**src/rtl/encode_sched.sv**
```systemverilog
// encode_sched: round-robin arbiter sharing one encode FSM between NREQ requesters,
// driving its start pulse and repeat input and detecting sequence completion.
module encode_sched #(
  parameter int NREQ = 4,
  parameter int CNTW = 4,
  parameter int TMO  = 16
) (
  input  logic                 clk,
  input  logic                 rst,
  input  logic [NREQ-1:0]      req,
  input  logic [NREQ*CNTW-1:0] rpt,
  input  logic                 enc_out,
  output logic                 mem,
  output logic                 a,
  output logic [NREQ-1:0]      gnt,
  output logic                 busy,
  output logic                 done,
  output logic                 err
);
  localparam int IW = $clog2(NREQ);
  localparam int TW = $clog2(TMO + 1);
  typedef enum logic [2:0] {IDLE, START, RUN, WAIT, DONE} state_t;
  state_t          state_q, state_d;
  logic [IW-1:0]   ptr_q, ptr_d, idx_q, idx_d, win_idx, k;
  logic [NREQ-1:0] gnt_q, gnt_d;
  logic [CNTW-1:0] rem_q, rem_d;
  logic [2:0]      ph_q, ph_d;
  logic [TW-1:0]   wcnt_q, wcnt_d;
  logic            seen_q, seen_d, err_q, err_d, win_ok;
  // first requester at or above ptr, wrapping
  always_comb begin
    win_ok = 1'b0;
    win_idx = '0;
    k = '0;
    for (int i = 0; i < NREQ; i++) begin
      k = IW'((int'(ptr_q) + i) % NREQ);
      if (!win_ok && req[k]) begin
        win_ok = 1'b1;
        win_idx = k;
      end
    end
  end
  always_comb begin
    state_d = state_q;
    ptr_d = ptr_q;
    idx_d = idx_q;
    gnt_d = gnt_q;
    rem_d = rem_q;
    ph_d = ph_q;
    wcnt_d = wcnt_q;
    seen_d = seen_q;
    err_d = err_q;
    case (state_q)
      IDLE: if (win_ok) begin
        idx_d = win_idx;
        gnt_d = NREQ'(1) << win_idx;
        rem_d = rpt[int'(win_idx)*CNTW +: CNTW];
        state_d = START;
      end
      START: begin
        ph_d = '0;
        seen_d = 1'b0;
        state_d = RUN;
      end
      // phase 4 ends on the edge where the encoder samples a
      RUN: if (ph_q == 3'd4) begin
        if (rem_q != '0) begin
          rem_d = rem_q - CNTW'(1);
          ph_d = '0;
        end else begin
          wcnt_d = '0;
          state_d = WAIT;
        end
      end else ph_d = ph_q + 3'd1;
      WAIT: begin
        seen_d = seen_q | enc_out;
        wcnt_d = wcnt_q + TW'(1);
        if (seen_q && !enc_out) state_d = DONE;
        else if (wcnt_q == TW'(TMO - 1)) begin
          err_d = 1'b1;
          state_d = DONE;
        end
      end
      DONE: begin
        ptr_d = (idx_q == IW'(NREQ - 1)) ? '0 : idx_q + IW'(1);
        gnt_d = '0;
        state_d = IDLE;
      end
      default: state_d = IDLE;
    endcase
  end
  always_ff @(posedge clk or posedge rst) begin
    if (rst) begin
      state_q <= IDLE;
      ptr_q <= '0;
      idx_q <= '0;
      gnt_q <= '0;
      rem_q <= '0;
      ph_q <= '0;
      wcnt_q <= '0;
      seen_q <= 1'b0;
      err_q <= 1'b0;
    end else begin
      state_q <= state_d;
      ptr_q <= ptr_d;
      idx_q <= idx_d;
      gnt_q <= gnt_d;
      rem_q <= rem_d;
      ph_q <= ph_d;
      wcnt_q <= wcnt_d;
      seen_q <= seen_d;
      err_q <= err_d;
    end
  end
  assign mem  = state_q == START;
  assign a    = (state_q == RUN) && (rem_q != '0);
  assign gnt  = gnt_q;
  assign busy = state_q != IDLE;
  assign done = state_q == DONE;
  assign err  = err_q;
endmodule

```
**config.mk**
```make
export PLATFORM = asap7
export DESIGN_NAME = encode_sched
export DESIGN_NICKNAME = d
export VERILOG_FILES = /design/src/rtl/encode_sched.sv
export SDC_FILE = /design/constraint.sdc
export NUM_CORES = 1
export LEC_CHECK = 0
export BUFFER_PORTS_ARGS = -buffer_cell BUFx2_ASAP7_75t_R
export CORE_ASPECT_RATIO = 1.2
export CORE_UTILIZATION = 30
export CORNER = BC
export CTS_BUF_LIST = BUFx16f_ASAP7_75t_R
export DETAILED_ROUTE_END_ITERATION = 8
export GPL_ROUTABILITY_DRIVEN = 0
export PLACE_DENSITY = 0.53
export SKIP_LAST_GASP = 1
export SLEW_MARGIN = 20
export SYNTH_ARGS = -nofsm -noshare
export SYNTH_HDL_FRONTEND = slang
export SYNTH_SLANG_ARGS = --single-unit
```
**constraint.sdc**
```tcl
# times in ps, capacitances in fF
create_clock -name clk -period 610 [get_ports clk]
set_clock_uncertainty 5 [all_clocks]
set_input_delay 122 -clock clk [delete_from_list [all_inputs] [get_ports clk]]
set_output_delay 122 -clock clk [all_outputs]
set_load 10 [all_outputs]
```
==> impl_metrics.toml, run 1 <==
[clocking]
clkLatencyLatePin_ps = 31
clock_sinks = 25
cts_buffers = 3
cts_root_buffer = "BUFx16f"
cts_hold_buf = 0
cts_setup_buffers = 0
ctsResizeCount = 0
cts_tree = "done"
h-tree-depth = 1
cts_buffer_depth = 2
clk_pin_slew_ps = 11

[drt]
drt_iter0_drc = 34
wl_um = 523
wl_m3_um = 273
wl_m2_um = 192
routedWlPerCell_um = 1.70
dr.pass1.iters = 2
wl_m4_um = 37
highest_layer = "M5"
viasPerCell = 6.03
dr_total_vias = 1858
route.antenna.remaining_nets = 0
drcViolationCount = 0

[place]
io_buffer_count = 31
dpl_cell_area_um2 = 29.3
hpwl_um = 413

[global_routing]
grt_overflow_total = 0
grt_first_pass_wirelength_um = 860
grt_max_degree = 26
grt_pass1_vias = 1828
track_usage_pct = 5.65

[worst_setup_path]
reg2reg_to = "rem_q[0]"
crit_path_end_kind = "output port"
endpoint = "a"
ff2ff_setup_slack_ps = 389
critPathLaunchType = "flop"
crit_required_ps = 483
arrival_ps = 187
critical_path_class = "flop to output port"
crit_start = "state_q[2]"
critPathMaxFanout = 9
r2r-start = "ptr_q[1]"
reg2regPathDepth = 6

[flow_run]
drv_cap = 0

[sta]
finalSetupTns_ps = 0
hold_slack_ps = 32.3
fin_crit_ps = 314
rsz0062_at_grt = "false"
hold_violations = 0
tightestPinTransition_ps = 164
max_freq_mhz = 3190
finalCritPeriodShare_pct = 51.4
setup_violations = 0
maxSlewHeadroom_pct = 48.8
slew_viol_final = 0

[worst_hold_path]
holdPathStages = 1
hold_path_class = "flop to flop"
worstHoldStart = "err"

[synthesis]
synth.distinct_cells = 34
synth-seq-area-share_pct = 38.6
netlist_area_um2 = 24.5
synth_seq_cells = 25
syn-instance-count = 183
syn_avg_cell_area_um2 = 0.134
synth_area_leaders = "DFFASRHQNx1, AO21x1, OA21x2"
synth_top_area_share_pct = 38.6
synth_area_leader_cell = "DFFASRHQNx1"
ys_warn_count = 1

[floorplan]
core-area_um2 = 79.8
die_h_um = 11.9
row_count = 36
dieArea_um2 = 122
initial_core_util_pct = 30.7
dieWidth_um = 10.3
io_pins = 32

[cells_and_area]
fin_area_um2 = 30.4
area_growth_pct = 23.9
layout_common_cells = "BUFx2, INVx1, DFFASRHQNx1, TIEHIx1, AO21x1"
final_common_cell = "BUFx2"
utilization_pct = 38.1
nets = 260
n_fill_cell = 442
drive_above_1_share_pct = 35.2
diodes = 0

[pwr]
power_uw = 481
p_per_area_nw_per_um2 = 15800
vdd_drop_max_v = 0.00426
leakage_nw = 14.6

[outcome]
status = "finished clean"
metrics by stage:
step                      cells  worst slack [ps]
after global routing        308               291
final                       308               296
after global placement      304               320
after CTS                   308               298
after floorplan             207               340
after detailed placement    304               320
cell families after synthesis:
family	share of synthesized area, %
AND/OR/NAND/NOR	19.1
other	0.178
flip-flops	38.6
buffers and inverters	7.91
XOR/XNOR	0.654
AO/OA/AOI/OAI	33.5
cells in the mapped netlist:
cell and instances:
OA21x2 14, BUFx3 2, DFFASRHQNx1 25, BUFx6f 2
AO222x2 1, AND2x2 7, OAI21x1 11, AND4x1 2
INVx1 29, OA211x2 9, AO221x1 1, AO22x1 1
AOI21x1 2, OR2x2 5, AO32x1 5, NAND2x1 6
XOR2x2 1, INVx2 1, OR3x2 2, OR2x4 1
AOI221x1 5, OR2x6 1, OA22x2 1, OR3x1 7
OR5x1 1, BUFx2 2, AND3x1 10, OA33x2 2
AND2x4 2, AO221x2 1, NOR3x1 1, AO21x1 18
TIEHIx1 1, NOR2x1 4
area by class of cell:
type | instances | area (µm²) | area share [%]
clock buffer | 3 | 0.962 | 3.17
clock inverter | 1 | 0.102 | 0.336
inverter | 30 | 1.33 | 4.37
multi-input combinational | 121 | 13.1 | 43.0
sequential | 25 | 9.48 | 31.2
tap | 72 | 2.10 | 6.91
tie | 25 | 1.09 | 3.60
timing repair buffer | 31 | 2.26 | 7.44
how the worst min path moves through the flow:
stage | end
after global placement | err
after global routing | err
after floorplan | err
after detailed placement | err
after CTS | err
final | err
sequential cells by signal (all words and copies together) (netlist names):
name,count
ptr_q,2
wcnt_q,5
idx_q,2
err,1
state_q,3
ph_q,3
gnt,4
seen_q,1
rem_q,4
per-layer routing:
metal	vias up	global-route usage, %
M7	-	0
M6	0	0
M5	0	1.96
M4	18	2.24
M3	72	12.1
M2	1034	11.1
M1	734	-
power by group:
group / internal (mW) / switching [mW]
Combinational: 0.125 / 0.149
Sequential: 0.100 / 0.0355
Clock: 0.0463 / 0.0258
worst max-delay path, stage by stage (launching register included):
cell and delay (ps):
DFFASRHQNx1 59, AND2x2 29, AND2x4 19, AND2x4 18
BUFx2 26
No activity file was read; power rests on OpenSTA's default activity.
==> inputs of run 2 (changes only) <==
- PLACE_DENSITY: 0.53 -> 0.54
- clock period: 610 -> 260 ps (I/O delays scaled with it)
==> run 2 against run 1 <==
Effect of this change: critical path depth unchanged; combinational power grew 140%; wire length shrank 0.57%; first-iteration DRC count decreased by 18%; worst hold slack better by 0.44 ps; global-route usage is 0.24 points lower; non-clock buffer count stayed put; critical path type unchanged; highest routed layer unchanged.
==> impl_metrics.toml, run 2 (synthesized netlist as in run 1, its figures left out) <==
[drt]
drt_iter0_drc = 28
drcViolationCount = 0
highest_layer = "M5"
wl_m3_um = 259
route.antenna.remaining_nets = 0
dr.pass1.iters = 2
wl_m2_um = 209
wl_um = 520
wl_m4_um = 37
dr_total_vias = 1878
routedWlPerCell_um = 1.69
viasPerCell = 6.10

[cells_and_area]
largest-register = "wcnt_q"
utilization_pct = 38.1
regArea_um2 = 9.48
nets = 260
area_growth_pct = 23.9
n_fill_cell = 446
diodes = 0
layout_common_cells = "BUFx2, INVx1, DFFASRHQNx1, TIEHIx1, AO21x1"
multi_input_area_um2 = 13.1
final_common_cell = "BUFx2"
largest_reg_flops = 5
drive_above_1_share_pct = 35.2

[clocking]
cts_buffer_depth = 2
ctsResizeCount = 0
cts_root_buffer = "BUFx16f"
clock_sinks = 25
cts_buffers = 3
cts_tree = "done"
h-tree-depth = 1
cts_hold_buf = 0
clkLatencyLatePin_ps = 31
cts_setup_buffers = 0
clk_pin_slew_ps = 11

[worst_setup_path]
slowest_delay_ps = 60
crit_path_end_kind = "output port"
arrival_ps = 185
crit_required_ps = 203
critPathMaxFanout = 9
slowest_stage = "DFFASRHQNx1"
worstPathCellList = "AND2x2, AND2x4, AND2x4, BUFx2"
cpMostUsedCell = "AND2x4"
critPathLaunchType = "flop"
critical_path_class = "flop to output port"

[sta]
rsz0062_at_grt = "false"
fin_crit_ps = 242
tightestPinTransition_ps = 164
hold_violations = 0
finalSetupTns_ps = 0
setup_violations = 0
max_freq_mhz = 4130
slew_viol_final = 0
finalCritPeriodShare_pct = 93.1
maxSlewHeadroom_pct = 48.8

[floorplan]
dieArea_um2 = 122
row_count = 36
dieWidth_um = 10.3
io_pins = 32
die_h_um = 11.9
initial_core_util_pct = 30.7
core-area_um2 = 79.8

[global_routing]
grt_overflow_total = 0
grt_first_pass_wirelength_um = 827
grt_pass1_vias = 1743
track_usage_pct = 5.41
grt_max_degree = 26

[place]
hpwl_um = 416
io_buffer_count = 31

[outcome]
status = "finished clean"

[pwr]
p_per_area_nw_per_um2 = 37200
vdd_drop_max_v = 0.00614
power_mw = 1.13
leakage_nw = 14.6

[flow_run]
drv_cap = 0

[worst_hold_path]
hold_path_class = "flop to flop"
[run 2: cell counts in the layout (fill, tap and decap cells not counted)]
Identical to the previous run, type by type.
[run 2: power by group]
group | total (mW) | switching (mW) | internal, mW
logic | 0.645 | 0.351 | 0.294
clock network | 0.170 | 0.0617 | 0.109
registers | 0.316 | 0.0818 | 0.234
[run 2: final cells by class]
| type | count | share of cell area [%] |
|---|---|---|
| repair buffers | 31 | 7.44 |
| flip-flops and latches | 25 | 31.2 |
| clock buffers | 3 | 3.17 |
| multi-input cells | 121 | 43.0 |
| clock inverters | 1 | 0.336 |
| inverters | 30 | 4.37 |
| tie cells | 25 | 3.60 |
| well taps | 72 | 6.91 |
[run 2: critical path: cells and delay by family (launching register included)]
family,cells,cell delay (ps)
buffers and inverters,1,26
flip-flops,1,59
AND/OR/NAND/NOR,3,67
[run 2: worst paths after layout]
check                            from  slack (ps)       end  cells past startpoint
min reg2reg                       err          33       err                      1
max                        state_q[2]          18         a                      4
max in group asynchronous         rst         168  rem_q[2]                      2
max reg2reg                  ptr_q[1]          39  rem_q[0]                      6
min in group asynchronous         rst          59   ph_q[2]                      2
min                               err          33       err                      1
[run 2: through the flow]
stage                     worst slack, ps  hold WS [ps]  cell area, µm²  instances
after global placement               36.4          34.1            29.3        304
after floorplan                      49.8          30.8            25.6        207
after CTS                            17.2          33.5            30.4        308
final                                18.0          32.7            30.4        308
after global routing                 12.4          34.4            30.4        308
after detailed placement             37.6          33.3            29.3        304
[run 2: routing by layer]
metal	up-vias	track usage, %
M3	86	10.9
M2	1043	12.1
M1	734	-
M6	0	0
M4	15	2.14
M7	-	0
M5	0	1.26
==> inputs of run 3 (changes only) <==
- CTS_CLUSTER_DIAMETER: unset -> 5
- RECOVER_POWER: unset -> 100
==> run 3 against run 2 <==
Effect of this change: global-route usage did not move; cell count did not move; first-iteration DRC count fell by 3.6%; die area did not move; utilization fell by 0.15 points; via count fell by 0.32%; setup slack got worse by 5.8 ps; sequential cell count did not move.
==> impl_metrics.toml, run 3 (synthesized netlist as in run 1, its figures left out) <==
[sta]
finalSetupTns_ps = 0
finalCritPeriodShare_pct = 95.3
tightestPinTransition_ps = 164
worst_slack_ps = 12.1
hold_violations = 0
slew_viol_final = 0
max_freq_mhz = 4030
rsz0062_at_grt = "false"
maxSlewHeadroom_pct = 48.8
fin_crit_ps = 248
setup_violations = 0

[place]
dpl_cell_area_um2 = 29.3
io_buffer_count = 31
hpwl_um = 416
place_ws_ps = 37.6
dp_cells = 304

[pwr]
leakage_nw = 14.4
p_per_area_nw_per_um2 = 37100
vdd_drop_max_v = 0.00610

[clocking]
cts_tree = "done"
cts_buffers = 3
cts_buffer_depth = 2
clk_pin_slew_ps = 11
h-tree-depth = 1
clock_sinks = 25
ctsResizeCount = 0
cts_root_buffer = "BUFx16f"
cts_setup_buffers = 0
clkLatencyLatePin_ps = 31
cts_hold_buf = 0

[outcome]
status = "finished clean"

[global_routing]
track_usage_pct = 5.41
grt_first_pass_wirelength_um = 827
grt_max_degree = 26
grt_overflow_total = 0
grt_pass1_vias = 1743

[drt]
wl_m4_um = 39
drt_iter0_drc = 27
wl_m3_um = 259
routedWlPerCell_um = 1.69
route.antenna.remaining_nets = 0
dr_total_vias = 1872
dr.pass1.iters = 3
wl_um = 520
viasPerCell = 6.08
wl_m2_um = 206
drcViolationCount = 0

[cells_and_area]
largest_reg_flops = 5
drive_above_1_share_pct = 35.2
instances_no_fill = 308
largest-register = "wcnt_q"
nets = 260
layout_common_cells = "BUFx2, INVx1, DFFASRHQNx1, TIEHIx1, AO21x1"
final_common_cell = "BUFx2"
fin_area_um2 = 30.3
area_growth_pct = 23.4
diodes = 0

[worst_setup_path]
reg2reg_to = "rem_q[0]"
worstPathCellList = "AND2x2, AND2x4, AND2x2, BUFx2"
cp_top_family = "simple AND/OR/NAND/NOR gates"
arrival_ps = 191
critPathMaxFanout = 9
path_depth = 4
critPathLaunchType = "flop"
path_buf_inv = 1
critical_path_class = "flop to output port"
crit_required_ps = 203
crit_path_end_kind = "output port"
reg2regPathDepth = 6
slowest_delay_ps = 60
slowest_stage = "DFFASRHQNx1"
ff2ff_setup_slack_ps = 40
cpMostUsedCell = "AND2x2"
r2r-start = "ptr_q[1]"

[worst_hold_path]
holdPathStages = 1
holdPathEnd = "err"
worstHoldStart = "err"
hold_path_class = "flop to flop"

[floorplan]
die_h_um = 11.9
initial_core_util_pct = 30.7
dieWidth_um = 10.3
core-area_um2 = 79.8
row_count = 36
dieArea_um2 = 122
io_pins = 32

[flow_run]
drv_cap = 0
-- run 3: changes by cell type in the layout (fill, tap and decap cells not counted) --
cell / delta
AND2x2: +1
AND2x4: -1
OR2x4: +1
OR2x6: -1
-- run 3: routing by layer --
layer,global-route usage [%],up-vias,part of all wire [%]
M2,12.1,1037,40
M7,0,-,0
M3,10.9,86,50
M6,0,0,0
M4,2.14,15,7.5
M5,1.26,0,2.7
M1,-,734,-
-- run 3: how the worst max path moves through the flow --
stage | from | endpoint
floorplan | wcnt_q[0] | state_q[2]
global placement | req[0] | rem_q[0]
detailed placement | req[0] | rem_q[0]
CTS | state_q[2] | a
global route | state_q[2] | a
finish | state_q[2] | a
-- run 3: area by class of cell --
class	instances	area [µm²]
Multi-Input combinational cell	121	12.9
Tap cell	72	2.10
Clock inverter	1	0.102
Inverter	30	1.33
Sequential cell	25	9.48
Clock buffer	3	0.962
Fill cell	447	49.5
Timing Repair Buffer	31	2.26
Tie cell	25	1.09
-- run 3: stage by stage --
step	hold WS (ps)	total power [mW]	utilization, %
floorplan	30.8	0.896	-
global placement	34.1	0.966	36.8
detailed placement	33.3	0.965	36.8
CTS	33.5	1.14	38.1
global route	34.4	1.17	37.9
finish	33.0	1.12	37.9
-- run 3: where the power goes --
part | leakage (nW) | internal, mW | switching, mW
Combinational | 10.5 | 0.289 | 0.349
Sequential | 2.84 | 0.234 | 0.0808
Clock | 1.06 | 0.109 | 0.0619
Total | 14.4 | 0.632 | 0.492
